File: src/rtl/demux8_32bit_reg_pkg.sv
// Shared constants and the lane-select decode for the registered 1-to-8 word distributor.
// Pure declarations: no latency, no state, no backpressure.
// Lane count and select width are fixed by the 8-lane datapath. The default word width is 32.
package demux8_32bit_reg_pkg;

    localparam int DEMUX_LANES = 8;
    localparam int DEMUX_SEL_W = 3;
    localparam int DEMUX_WIDTH = 32;

    typedef logic [DEMUX_LANES-1:0] lane_mask_t;
    typedef logic [DEMUX_SEL_W-1:0] lane_sel_t;

    function automatic lane_mask_t lane_decode(input lane_sel_t sel);
        lane_mask_t mask;
        mask      = '0;
        mask[sel] = 1'b1;
        return mask;
    endfunction

endpackage

File: src/rtl/demux8_32bit_reg_lane.sv
// One holding register plus full flag for a single distributor lane.
// Latency: load-to-valid is 1 cycle. The register holds its word after drain.
// Backpressure: valid stays high until ack. A same-cycle load and ack keeps valid set and takes the new word.
module demux_lane_32bit
    import demux8_32bit_reg_pkg::*;
#(
    parameter int WIDTH = DEMUX_WIDTH
) (
    input  logic             clock,
    input  logic             reset_n,
    input  logic             load,
    input  logic             ack,
    input  logic [WIDTH-1:0] data_in,
    output logic             valid,
    output logic [WIDTH-1:0] data_out
);

    always_ff @(posedge clock or negedge reset_n) begin
        if (!reset_n) begin
            valid    <= 1'b0;
            data_out <= '0;
        end else if (load) begin
            valid    <= 1'b1;
            data_out <= data_in;
        end else if (ack) begin
            valid    <= 1'b0;
        end
    end

endmodule

File: src/rtl/demux8_32bit_reg.sv
// Registered 1-to-8 distributor: steers one word per cycle into the selected lane's holding register.
// Latency: accept-to-out_valid is 1 cycle. busy is a combinational OR of the lane valid flags.
// Backpressure: in_ready = target lane empty or draining this cycle. Optional broadcast (DEMUX_BCAST_EN) waits for all lanes.
module demux8_32bit_reg
    import demux8_32bit_reg_pkg::*;
#(
    parameter int WIDTH = DEMUX_WIDTH
) (
    input  logic                         clock,
    input  logic                         reset_n,
    input  logic                         in_valid,
    output logic                         in_ready,
    input  logic [DEMUX_SEL_W-1:0]       select,
    input  logic                         bcast,
    input  logic [WIDTH-1:0]             data_in,
    output logic [DEMUX_LANES*WIDTH-1:0] data_out,
    output logic [DEMUX_LANES-1:0]       out_valid,
    input  logic [DEMUX_LANES-1:0]       out_ack,
    output logic                         busy
);

    lane_mask_t lane_free;
    lane_mask_t target_mask;
    lane_mask_t lane_load;
    logic       accept;

    // A lane can take a new word when it is empty or being drained in the same cycle.
    assign lane_free = ~out_valid | out_ack;

`ifdef DEMUX_BCAST_EN
    assign in_ready    = bcast ? (&lane_free) : lane_free[select];
    assign target_mask = bcast ? '1 : lane_decode(select);
`else
    logic unused_bcast;
    assign unused_bcast = bcast;
    assign in_ready     = lane_free[select];
    assign target_mask  = lane_decode(select);
`endif

    assign accept    = in_valid & in_ready;
    assign lane_load = {DEMUX_LANES{accept}} & target_mask;
    assign busy      = |out_valid;

    for (genvar i = 0; i < DEMUX_LANES; i++) begin : g_lane
        demux_lane_32bit #(
            .WIDTH(WIDTH)
        ) u_lane (
            .clock   (clock),
            .reset_n (reset_n),
            .load    (lane_load[i]),
            .ack     (out_ack[i]),
            .data_in (data_in),
            .valid   (out_valid[i]),
            .data_out(data_out[WIDTH*i +: WIDTH])
        );
    end

endmodule

File: config.mk
export PLATFORM = asap7
export DESIGN_NAME = demux8_32bit_reg
export DESIGN_NICKNAME = d
export VERILOG_FILES = /design/src/rtl/demux8_32bit_reg_pkg.sv /design/src/rtl/demux8_32bit_reg_lane.sv /design/src/rtl/demux8_32bit_reg.sv
export SDC_FILE = /design/constraint.sdc
export NUM_CORES = 1
export LEC_CHECK = 0
export BUFFER_PORTS_ARGS = -buffer_cell BUFx4_ASAP7_75t_R
export CAP_MARGIN = 20
export CORE_AREA = 1 1 23 23.2
export CORNER = TC
export DETAILED_ROUTE_END_ITERATION = 6
export DIE_AREA = 0 0 24 24.2
export PLACE_DENSITY = 0.68
export SYNTH_ARGS = -nofsm -noshare
export SYNTH_HDL_FRONTEND = slang
export SYNTH_HIERARCHICAL = 1
export SYNTH_MINIMUM_KEEP_SIZE = 0
export SYNTH_SLANG_ARGS = --single-unit
File: constraint.sdc
# times in ps, capacitances in fF
create_clock -name clock -period 340 [get_ports clock]
set_input_delay 34 -clock clock [delete_from_list [all_inputs] [get_ports clock]]
set_output_delay 34 -clock clock [all_outputs]
set_load 2 [all_outputs]
After elaboration in Yosys (flattened, before gate mapping)
Index checks and enable logic that the tools add are counted.

storage, ports and cells
  flip-flop bits (word level) = 264

operators by class
  bitwise logic cells = 4
  reductions and logical operators = 10
  $lt $le $gt $ge = 2
  mux-type cells = 20

operator list
  cell                number
  $mux 1              18
  $reduce_bool 2->1   8
  $and 8x8->8         1
  $not 8->8           1
  $or 8x8->8          1
  $reduce_or 8->1     1
  $lt 3x4->1 const B  1
  $bmux 1 s3          1
  $demux 1 s3         1
  $ge 3x1->1 const B  1
  $and 1x1->1         1
  $logic_and 1x1->1   1

Longest topological paths before layout
Gate-level depths: netlist (run 1).

  depth in word-level cells = 7
  mapped depth = 10
  mapped depth without buffers = 8

Modules after synthesis
The synthesis (run 1) kept the hierarchy.

by module, submodules not included
  module            times used  area each (sq um)  seq. area each (sq um)  cells each
  demux_lane_32bit  8           20.922             12.510                  139
  demux8_32bit_reg  1           3.893              0.000                   39

Worst setup path before layout (run 1)
No wires, ideal clock.

  path type = register to register
  start point = reg g_lane[1].u_lane.valid
  end point = reg g_lane[3].u_lane.data_out[20]
  setup slack = 5.7 ps
  buffers on the path = 2
  data arrival time = 315.5 ps
  cell stages (with the launch flop) = 11
  clock period less this slack = 334.3 ps
  cell sequence = DFFASRHQNx1 -> INVx1 -> INVx1 -> OA211x2 -> OR3x1 -> AO211x2 -> BUFx6f -> AND5x1 -> INVx2 -> BUFx6f -> AO21x2

between the ends
  word-level cells in the longest chain between the ends = 6

ends and longest elaborated chain
  element                       RTL line                     RTL
  start, declared               demux8_32bit_reg_lane.sv:14  output logic valid,
  start signal, assigned        demux8_32bit_reg_lane.sv:20  valid <= 1'b0;
  start signal, assigned        demux8_32bit_reg_lane.sv:23  valid <= 1'b1;
  start signal, assigned        demux8_32bit_reg_lane.sv:26  valid <= 1'b0;
  $not 8->8                     demux8_32bit_reg.sv:28       assign lane_free = ~out_valid | out_ack;
  $or 8x8->8                    demux8_32bit_reg.sv:28
  $bmux 1 s3                    demux8_32bit_reg.sv:36       assign in_ready = lane_free[select];
  $mux 1 (implied by the code)  demux8_32bit_reg.sv:36
  net in_ready                  demux8_32bit_reg.sv:12       output logic in_ready,
  $and 1x1->1                   demux8_32bit_reg.sv:40       assign accept = in_valid & in_ready;
  $and 8x8->8                   demux8_32bit_reg.sv:41       assign lane_load = {DEMUX_LANES{accept}} & target_mask;
  net lane_load[3]              demux8_32bit_reg.sv:24       lane_mask_t lane_load;
  end signal, assigned          demux8_32bit_reg_lane.sv:24  data_out <= data_in;
  end, declared                 demux8_32bit_reg_lane.sv:15  output logic [WIDTH-1:0] data_out

The timed path passes the listed nets, and every way through them passes these cells. The select of a mux whose other input is x is not followed.
A chain may end at the register's enable or synchronous reset.

Worst setup path after layout (run 1)
  start point = reg g_lane[7].u_lane.valid
  end point = reg g_lane[3].u_lane.data_out[3]

between the ends
  word-level cells in the longest chain between the ends = 6

ends and longest elaborated chain
  element                       RTL line
  start, declared               demux8_32bit_reg_lane.sv:14
  start signal, assigned        demux8_32bit_reg_lane.sv:20
  start signal, assigned        demux8_32bit_reg_lane.sv:23
  start signal, assigned        demux8_32bit_reg_lane.sv:26
  $not 8->8                     demux8_32bit_reg.sv:28
  $or 8x8->8                    demux8_32bit_reg.sv:28
  $bmux 1 s3                    demux8_32bit_reg.sv:36
  $mux 1 (implied by the code)  demux8_32bit_reg.sv:36
  $and 1x1->1                   demux8_32bit_reg.sv:40
  $and 8x8->8                   demux8_32bit_reg.sv:41
  net lane_load[3]              demux8_32bit_reg.sv:24

The timed path passes the listed nets, and every way through them passes these cells. The select of a mux whose other input is x is not followed.

==> results of run 1 <==
## registers in the layout, summed over array words and instances (netlist names)
signal,cells
g_lane.u_lane/valid,8
g_lane.u_lane/data_out,256
## cell families after synthesis
family          count (synthesis)
flops                         264
simple gates                  270
compound gates                275
buf+inv                       334
other cells                     8
## worst max-delay path by stage
stage | endpoint | slack, ps
after floorplan | g_lane[3].u_lane/data_out[20]$_DFFE_PN0P_ | 6
after global placement | g_lane[3].u_lane/data_out[4]$_DFFE_PN0P_ | 13
after detailed placement | g_lane[7].u_lane/data_out[4]$_DFFE_PN0P_ | 12
after CTS | in_ready | 1
after global routing | g_lane[3].u_lane/data_out[4]$_DFFE_PN0P_ | -4
final | g_lane[3].u_lane/data_out[3]$_DFFE_PN0P_ | 1
## layout by cell type (no fill, tap or decap), types with 4 or more instances in the layout
cell / count
BUFx4: 308
INVx1: 273
DFFASRHQNx1: 264
TIEHIx1: 264
AND2x2: 256
AO21x2: 184
AO21x1: 72
BUFx2: 53
BUFx3: 38
BUFx6f: 19
BUFx16f: 14
INVx2: 8
OAI21x1: 8
OA211x2: 7
INVx3: 5
BUFx8: 5
BUFx4f: 5
AND4x2: 4
## cell usage after synthesis (2+ instances only)
master / instances / area, um^2
BUFx4f: 16 / 1.87
INVx2: 8 / 0.467
AND5x1: 3 / 0.350
DFFASRHQNx1: 264 / 100
OA211x2: 7 / 0.816
AND4x2: 4 / 0.467
BUFx6f: 35 / 5.10
AO21x2: 184 / 18.8
TIEHIx1: 8 / 0.350
OAI21x1: 8 / 0.933
AND2x2: 257 / 22.5
OR3x1: 2 / 0.175
AO21x1: 72 / 6.30
INVx1: 273 / 11.9
OA21x2: 3 / 0.306
## through the flow
| step | utilization, % | worst slack [ps] | area, um^2 | setup TNS, ps | total power (uW) |
|---|---|---|---|---|---|
| 2_1_floorplan | - | 5.68 | 182 | 0 | 1700 |
| 3_3_place_gp | 45.4 | 13.1 | 218 | 0 | 2220 |
| 3_5_place_dp | 45.4 | 12.3 | 218 | 0 | 2220 |
| 4_1_cts | 47.6 | 1.04 | 228 | 0 | 2930 |
| 5_1_grt | 47.8 | -3.84 | 229 | -14.0 | 3000 |
| 6_report | 47.8 | 1.29 | 229 | 0 | 2910 |
## layer usage
metal	share of wire, %	up-vias	GRT usage [%]
M7	0	-	0
M6	0	0	0
M5	3.9	0	2.10
M4	12	185	3.86
M3	48	913	19.9
M2	37	6944	22.1
M1	-	4457	-
## worst max-delay path: cells and delay by family (launching register included)
family | cells | cell delay [ps]
DFF | 1 | 63
and+or+nand+nor | 3 | 104
AOI/OAI and AO/OA | 3 | 90
buffers and inverters | 3 | 52
## where the power goes
group,leakage (uW),switching [uW],internal (uW)
Combinational,0.134,506,585
Clock,0.00945,354,339
Sequential,0.0437,64.7,1060
## area by class of cell
cell class | instances | area [um^2]
tie | 264 | 11.5
sequential | 264 | 100
fill | 2371 | 250
clock inverter | 10 | 1.28
tap | 162 | 4.72
multi-input combinational | 545 | 51.7
inverter | 283 | 12.6
timing repair buffer | 423 | 42.2
clock buffer | 19 | 5.16
## what timing repair did
| item | CTS | global route |
|---|---|---|
| endpoints found under the setup margin | 2 | 56 |
| hold buffers | 51 | 1 |
| cloned | 0 | 0 |
| setup buffers | 3 | 5 |
| pin swaps | 2 | 1 |
| endpoints found under the hold margin | 235 | 4 |
==> metrics.cfg, run 1 <==
[run_status]
outcome = complete, no violations

[clock_tree]
clkTransAtPathRegs_ps = 19
h-tree-depth = 1
cts_tree = done
cts_buffer_depth = 3
cts.sink_count = 264
clockRootBuffer = BUFx8
insertion_delay_ps = 87
cts_inserted_buffers = 17

[drt]
route.m3.wl_um = 2290
wl_um = 4760
first_pass_iters = 4
route.detailed.drc = 0
wl_m2_um = 1740
drtIter0Drc = 227
vias = 12500
viasPerCell = 6.34
ant_nets = 0
m4_length_um = 548
wl_per_cell_um = 2.42

[timing]
tightest_slew_ps = 286
max_slew_margin_pct = 10.7
hold_ws_ps = 3.14
finalCritPeriodShare_pct = 99.6
final.min_clock_period_ps = 339
hold_viol = 0
timing.fmax_ghz = 2.95
setup-violations-final = 0
drv_slew = 0
fin_skew_ps = 8.88
rsz0062_at_grt = true

[worst_setup_path]
timing.critical_path.mode_cell = INVx1
worstRegToRegCells = 9
r2r-end = g_lane[3].u_lane/data_out[3]$_DFFE_PN0P_
end_kind = flop
crit_fanout = 22
critPathLaunch = g_lane[7].u_lane/valid$_DFFE_PN0P_
required_ps = 415
cp_cell_sequence = INVx1 > INVx1 > OA211x2 > OR3x1 > AO211x2 > AND5x2 > BUFx6f > AND2x2 > AO21x2
crit_path_top_delay_cell = DFFASRHQNx1
critPathLaunchType = flop
path_class = reg2reg
regToRegStartpoint = g_lane[7].u_lane/valid$_DFFE_PN0P_
critPathMaxStageDelay_ps = 63
r2r_slack_ps = 1
crit_arrival_ps = 413

[floorplan]
rows = 81
initial_core_util_pct = 35.7
dieArea_um2 = 581
die_h_um = 24.2
io_pins = 313
core_region_area_um2 = 479
die_x_um = 24

[grt]
grt_pass1_vias = 11500
track_usage_pct = 9.78
grt_max_degree = 69
grt_overflow = 0
grt_pass1_wl_um = 7000

[synthesis]
yosys.area_share.simple_pct = 14.0
synth.cell_area_um2 = 171
synth_comb_area_leader = compound AO/OA/AOI/OAI gates
synthFlopType = DFFASRHQNx1
yosysWarnings = 40
synth_cell_type_count = 22
yosysSeqAreaShare_pct = 58.4
synth_compound_area_share_pct = 16.0
avgSynthCellArea_um2 = 0.149
syn_inst = 1151
synth-seq-cells = 264
synth_xor_xnor_area_share_pct = 0
async_flop_share_pct = 100
synthAdderAreaFrac_pct = 0

[place]
io_buffer_count = 311
place_inst = 1881
hpwl_um = 3460
place.gp.congestion = 0.560

[worst_hold_path]
min_from = data_in[30]
min_path_cells = 3
holdPathEnd = g_lane[7].u_lane/data_out[30]$_DFFE_PN0P_
min_path_type = in2reg

[power]
peakVddDrop_mv = 6.57
powerDensity_nw_per_um2 = 12700
p_leak_uw = 0.187

[layout]
layoutNonFillerInstCount = 1970
drive_gt1_share_pct = 51.0
finalNetCount = 1845
area_delta_synth_final_pct = 33.9
diodes = 0

[job]
drv_cap = 0

Note: power is estimated with default switching activity, not from simulation.
==> inputs of run 2 (changes only) <==
PLACE_DENSITY = 0.6   (was 0.68)
==> run 2 against run 1 <==
  * Clock skew decreased by 0.078 ps
  * Flip-flop and latch count unchanged
  * Setup slack improved by 7.9 ps
  * Critical path depth unchanged
  * Sequential share of layout area decreased by 0.097 points
  * Cell area increased by 0.22%
  * Core utilization increased by 0.11 points
  * Wire length about the same
  * Sequential power about the same
  * Highest routed layer unchanged
  * Count of clock-buffer cells in the layout increased by 4
  * Largest cell class unchanged
  * Hold slack improved by 0.98 ps
  * Clock power increased by 7.2%
==> metrics.cfg, run 2 (same netlist as run 1, synthesis figures left out) <==
[power]
peakVddDrop_mv = 9.03
powerDensity_nw_per_um2 = 12900
p_leak_uw = 0.188

[drt]
first_pass_iters = 4
viasPerCell = 6.30
drtIter0Drc = 259
route.detailed.drc = 0
ant_nets = 0
m4_length_um = 563
wl_um = 4760
vias = 12400
wl_per_cell_um = 2.41
route.m3.wl_um = 2150
wl_m2_um = 1840

[grt]
grt_pass1_vias = 11500
track_usage_pct = 9.82
grt_overflow = 0
grt_max_degree = 77
grt_pass1_wl_um = 7050

[clock_tree]
h-tree-depth = 1
clkTransAtPathRegs_ps = 17
cts_inserted_buffers = 17
cts_buffer_depth = 3
cts_tree = done
insertion_delay_ps = 88
cts.sink_count = 264
clockRootBuffer = BUFx8

[layout]
diodes = 0
fillers = 2517
final_util_pct = 47.9
finalNetCount = 1849
drive_gt1_share_pct = 51.0
top_register = g_lane.u_lane/data_out
layout_commonest_cell = BUFx4
layoutNonFillerInstCount = 1974
largest_registers = g_lane.u_lane/data_out (256), g_lane.u_lane/valid (8)
final_cell_mix = BUFx4, INVx1, DFFASRHQNx1, TIEHIx1, AND2x2
area_delta_synth_final_pct = 34.2
largest_reg_flops = 256

[worst_setup_path]
timing.critical_path.mode_cell = INVx1
required_ps = 416
critPathLaunch = g_lane[1].u_lane/valid$_DFFE_PN0P_
r2r_slack_ps = 9
worstRegToRegCells = 9
critPathMaxStageDelay_ps = 62
r2r-end = g_lane[5].u_lane/data_out[3]$_DFFE_PN0P_
end_kind = flop
crit_path_top_delay_cell = DFFASRHQNx1
cp_top_family = simple AND/OR/NAND/NOR gates
crit_arrival_ps = 407
critical_path_buf_inv_count = 3
cp_cell_sequence = INVx1 > INVx1 > OA211x2 > OR3x1 > AO211x2 > AND5x1 > BUFx6f > AND2x2 > AO21x2
path_class = reg2reg
critPathLaunchType = flop
crit_fanout = 25
regToRegStartpoint = g_lane[1].u_lane/valid$_DFFE_PN0P_

[timing]
fin_skew_ps = 8.80
finalCritPeriodShare_pct = 97.3
drv_slew = 0
rsz0062_at_grt = true
hold_viol = 0
final.min_clock_period_ps = 331
tightest_slew_ps = 129
timing.fmax_ghz = 3.02
max_slew_margin_pct = 59.8
setup-violations-final = 0

[worst_hold_path]
min_path_type = in2reg
holdPathEnd = g_lane[6].u_lane/data_out[17]$_DFFE_PN0P_
min_path_cells = 3
min_from = data_in[17]

[floorplan]
die_x_um = 24
rows = 81
die_h_um = 24.2
io_pins = 313
dieArea_um2 = 581
core_region_area_um2 = 479
initial_core_util_pct = 35.7

[run_status]
outcome = complete, no violations

[place]
place_inst = 1880
io_buffer_count = 311
place.gp.congestion = 0.558
hpwl_um = 3450

[job]
drv_cap = 0

-- run 2: cell count changes in the layout (fill, tap and decap cells not counted), sizes merged --
cell	previous run	this run
BUF	442	450
CKINVDC	1	0
INV	292	289
-- run 2: worst max path at each step --
stage / endpoint / slack (ps) / depth (start not counted)
2_1_floorplan: g_lane[3].u_lane/data_out[20]$_DFFE_PN0P_ / 6 / 10
3_3_place_gp: g_lane[7].u_lane/data_out[15]$_DFFE_PN0P_ / 8 / 9
3_5_place_dp: g_lane[7].u_lane/data_out[0]$_DFFE_PN0P_ / 8 / 9
4_1_cts: in_ready / 0.3 / 6
5_1_grt: in_ready / -3 / 6
6_report: g_lane[5].u_lane/data_out[3]$_DFFE_PN0P_ / 9 / 9
-- run 2: metrics by stage --
step                setup TNS (ps)  setup WS (ps)  hold slack [ps]  instance area, um^2  power [uW]
floorplan                        0           5.68             12.8                  182        1700
global placement                 0           8.19             54.2                  217        2220
detailed placement               0           7.72             53.5                  217        2220
CTS                              0          0.272            0.388                  229        2980
global route                 -11.5          -2.69            0.775                  230        3050
finish                           0           9.23             4.12                  230        2960
-- run 2: per-layer routing --
| layer | part of all wire [%] | track usage, % |
|---|---|---|
| M7 | 0 | 0 |
| M6 | 0 | 0 |
| M5 | 4.5 | 2.56 |
| M4 | 12 | 3.95 |
| M3 | 45 | 18.8 |
| M2 | 39 | 23.2 |
-- run 2: what timing repair did --
item	in CTS	in global routing
setup endpoints to repair	15	43
setup buffers	5	2
pin swaps	1	1
gates cloned	0	0
hold buffers	58	0
endpoints found under the hold margin	267	0
-- run 2: worst register-to-register path, stage delays in order, from the launching register on --
cell         delay, ps
DFFASRHQNx1         62
INVx1               17
INVx1                9
OA211x2             31
OR3x1               31
AO211x2             33
AND5x1              39
BUFx6f              30
AND2x2              43
AO21x2              24
-- run 2: power breakdown --
group          total [uW]  internal, uW  switching, uW
clock                 743           398            346
combinational        1090           586            501
sequential           1130          1060           64.5
-- run 2: layout make-up --
class	instances	area [um^2]	area share, %
inverter	283	12.6	5.48
multi-input combinational	545	51.5	22.4
sequential	264	100	43.6
timing repair buffer	427	42.5	18.5
tap	162	4.72	2.06
clock inverter	6	0.656	0.286
clock buffer	23	6.24	2.72
tie	264	11.5	5.03
==> inputs of run 3 (changes only) <==
==> constraint.sdc (replaced) <==
# times in ps, capacitances in fF
create_clock -name clock -period 340 [get_ports clock]
set_input_delay 68 -clock clock [delete_from_list [all_inputs] [get_ports clock]]
set_output_delay 68 -clock clock [all_outputs]
set_load 2 [all_outputs]
==> run 3 against run 2 <==
  * The flow now finishes with violations (negative setup slack)
  * Wire length grew 3.3%
  * Cell area grew 3.0%
  * Count of clock-buffer cells in the layout grew 4
  * Largest cell class unchanged
==> metrics.cfg, run 3 (same netlist as run 1, synthesis figures left out) <==
[run_status]
outcome = complete, but fails checks
violations = negative setup slack

[job]
drv_cap = 0

[worst_setup_path]
end_kind = flop
worstRegToRegCells = 12
crit_fanout = 8
crit_arrival_ps = 426
critPathLaunchType = flop
path_class = reg2reg
required_ps = 404

[timing]
tightest_slew_ps = 189
setup-violations-final = 169
hold_viol = 0
tns_ps = -1770
drv_slew = 0
final.min_clock_period_ps = 362
finalCritPeriodShare_pct = 107
timing.fmax_ghz = 2.76
rsz0062_at_grt = true
fin_ws_ps = -22.1
max_slew_margin_pct = 40.8
fin_skew_ps = 8.98

[drt]
first_pass_iters = 3
route.detailed.drc = 0
wl_um = 4920
drtIter0Drc = 190
viasPerCell = 6.41
ant_nets = 0
vias = 12700
wl_per_cell_um = 2.49

[place]
pre_cts_slack_ps = -13.2
place.gp.congestion = 0.554
hpwl_um = 3470
io_buffer_count = 311

[power]
peakVddDrop_mv = 7.32
power_frac_seq_pct = 38.6
pwr-share-clk_pct = 23.6
switching_power_uw = 891
p_int_uw = 2030
p_leak_uw = 0.211
p_sw_share_pct = 30.5
pwr-share-comb_pct = 37.8
total_power_uw = 2920
powerDensity_nw_per_um2 = 12300

[clock_tree]
clockRootBuffer = BUFx8
cts_tree = done
clkTransAtPathRegs_ps = 18
cts_buffer_depth = 3
cts_inserted_buffers = 16
insertion_delay_ps = 87
cts.sink_count = 264
h-tree-depth = 1

[floorplan]
rows = 81
io_pins = 313
initial_core_util_pct = 35.7
dieArea_um2 = 581
die_h_um = 24.2
die_x_um = 24
core_region_area_um2 = 479

[layout]
largest_registers = g_lane.u_lane/data_out (256), g_lane.u_lane/valid (8)
diodes = 0
top_register = g_lane.u_lane/data_out
drive_gt1_share_pct = 51.2
finalNetCount = 1849
area_delta_synth_final_pct = 38.2
largest_reg_flops = 256
final_cell_mix = BUFx4, INVx1, DFFASRHQNx1, TIEHIx1, AND2x2
layout_commonest_cell = BUFx4

[grt]
track_usage_pct = 9.58
grt_max_degree = 84
grt_pass1_vias = 11200
grt_overflow = 0
grt_pass1_wl_um = 6880

[worst_hold_path]
min_path_type = in2async

-- run 3: cell types whose count changed in the layout (fill, tap and decap cells not counted), sizes merged --
cell	previous run	this run
BUF	450	455
INV	289	283
-- run 3: layout make-up --
cell class	count	area (um^2)
tie cells	264	11.5
multi-input cells	545	53.4
fillers	2468	243
clock buffers	27	6.18
inverters	283	12.8
well taps	162	4.72
flip-flops and latches	264	100
repair buffers	428	47.9
-- run 3: final timing paths --
path	to	slack, ps	startpoint
max in group asynchronous	g_lane[0].u_lane/data_out[24]$_DFFE_PN0P_	198	reset_n
min in group clock	g_lane[1].u_lane/valid$_DFFE_PN0P_	11	out_ack[1]
hold / removal	g_lane[5].u_lane/data_out[3]$_DFFE_PN0P_	5	reset_n
hold reg to reg	g_lane[7].u_lane/valid$_DFFE_PN0P_	56	g_lane[7].u_lane/valid$_DFFE_PN0P_
setup / recovery	g_lane[4].u_lane/data_out[20]$_DFFE_PN0P_	-22	g_lane[1].u_lane/valid$_DFFE_PN0P_
setup reg to reg	g_lane[4].u_lane/data_out[20]$_DFFE_PN0P_	-22	g_lane[1].u_lane/valid$_DFFE_PN0P_
-- run 3: routing by layer --
layer | routed length [um] | track usage, %
M7 | 0 | 0
M6 | 0 | 0
M5 | 205 | 2.38
M4 | 528 | 3.70
M3 | 2290 | 18.4
M2 | 1900 | 22.8
-- run 3: timing repair --
item	in CTS	in global routing
endpoints found under the setup margin	2	186
gates resized for setup	10	134
pin swaps	6	101
endpoints found under the hold margin	24	0
hold buffers	9	0
cloned	0	23
setup buffers	5	17
-- run 3: per-stage QoR --
stage	instance area, um^2	hold slack (ps)	utilization (%)	cells
after CTS	228	8.88	47.5	1935
after floorplan	182	46.8	-	1407
final	237	4.55	49.4	1973
after detailed placement	220	56.7	45.8	1894
after global routing	237	4.22	49.4	1973
after global placement	220	56.1	45.8	1894
-- run 3: worst max-delay path, cell delays in order (launching register included) --
cell and delay (ps):
DFFASRHQNx1 65, INVx1 18, INVx1 9, OA211x2 31, OR3x1 29, AO211x2 28
BUFx6f 22, BUFx6f 18, AND4x2 28, INVx4 23, BUFx6f 22, BUFx12f 16
AO21x2 21
-- run 3: power groups by stage --
stage / logic, uW / registers, uW / clock network (uW)
2_1_floorplan: 560 / 1140 / 0
3_3_place_gp: 1080 / 1140 / 0
3_5_place_dp: 1080 / 1140 / 0
4_1_cts: 1100 / 1130 / 695
5_1_grt: 1150 / 1140 / 718
6_report: 1100 / 1130 / 689
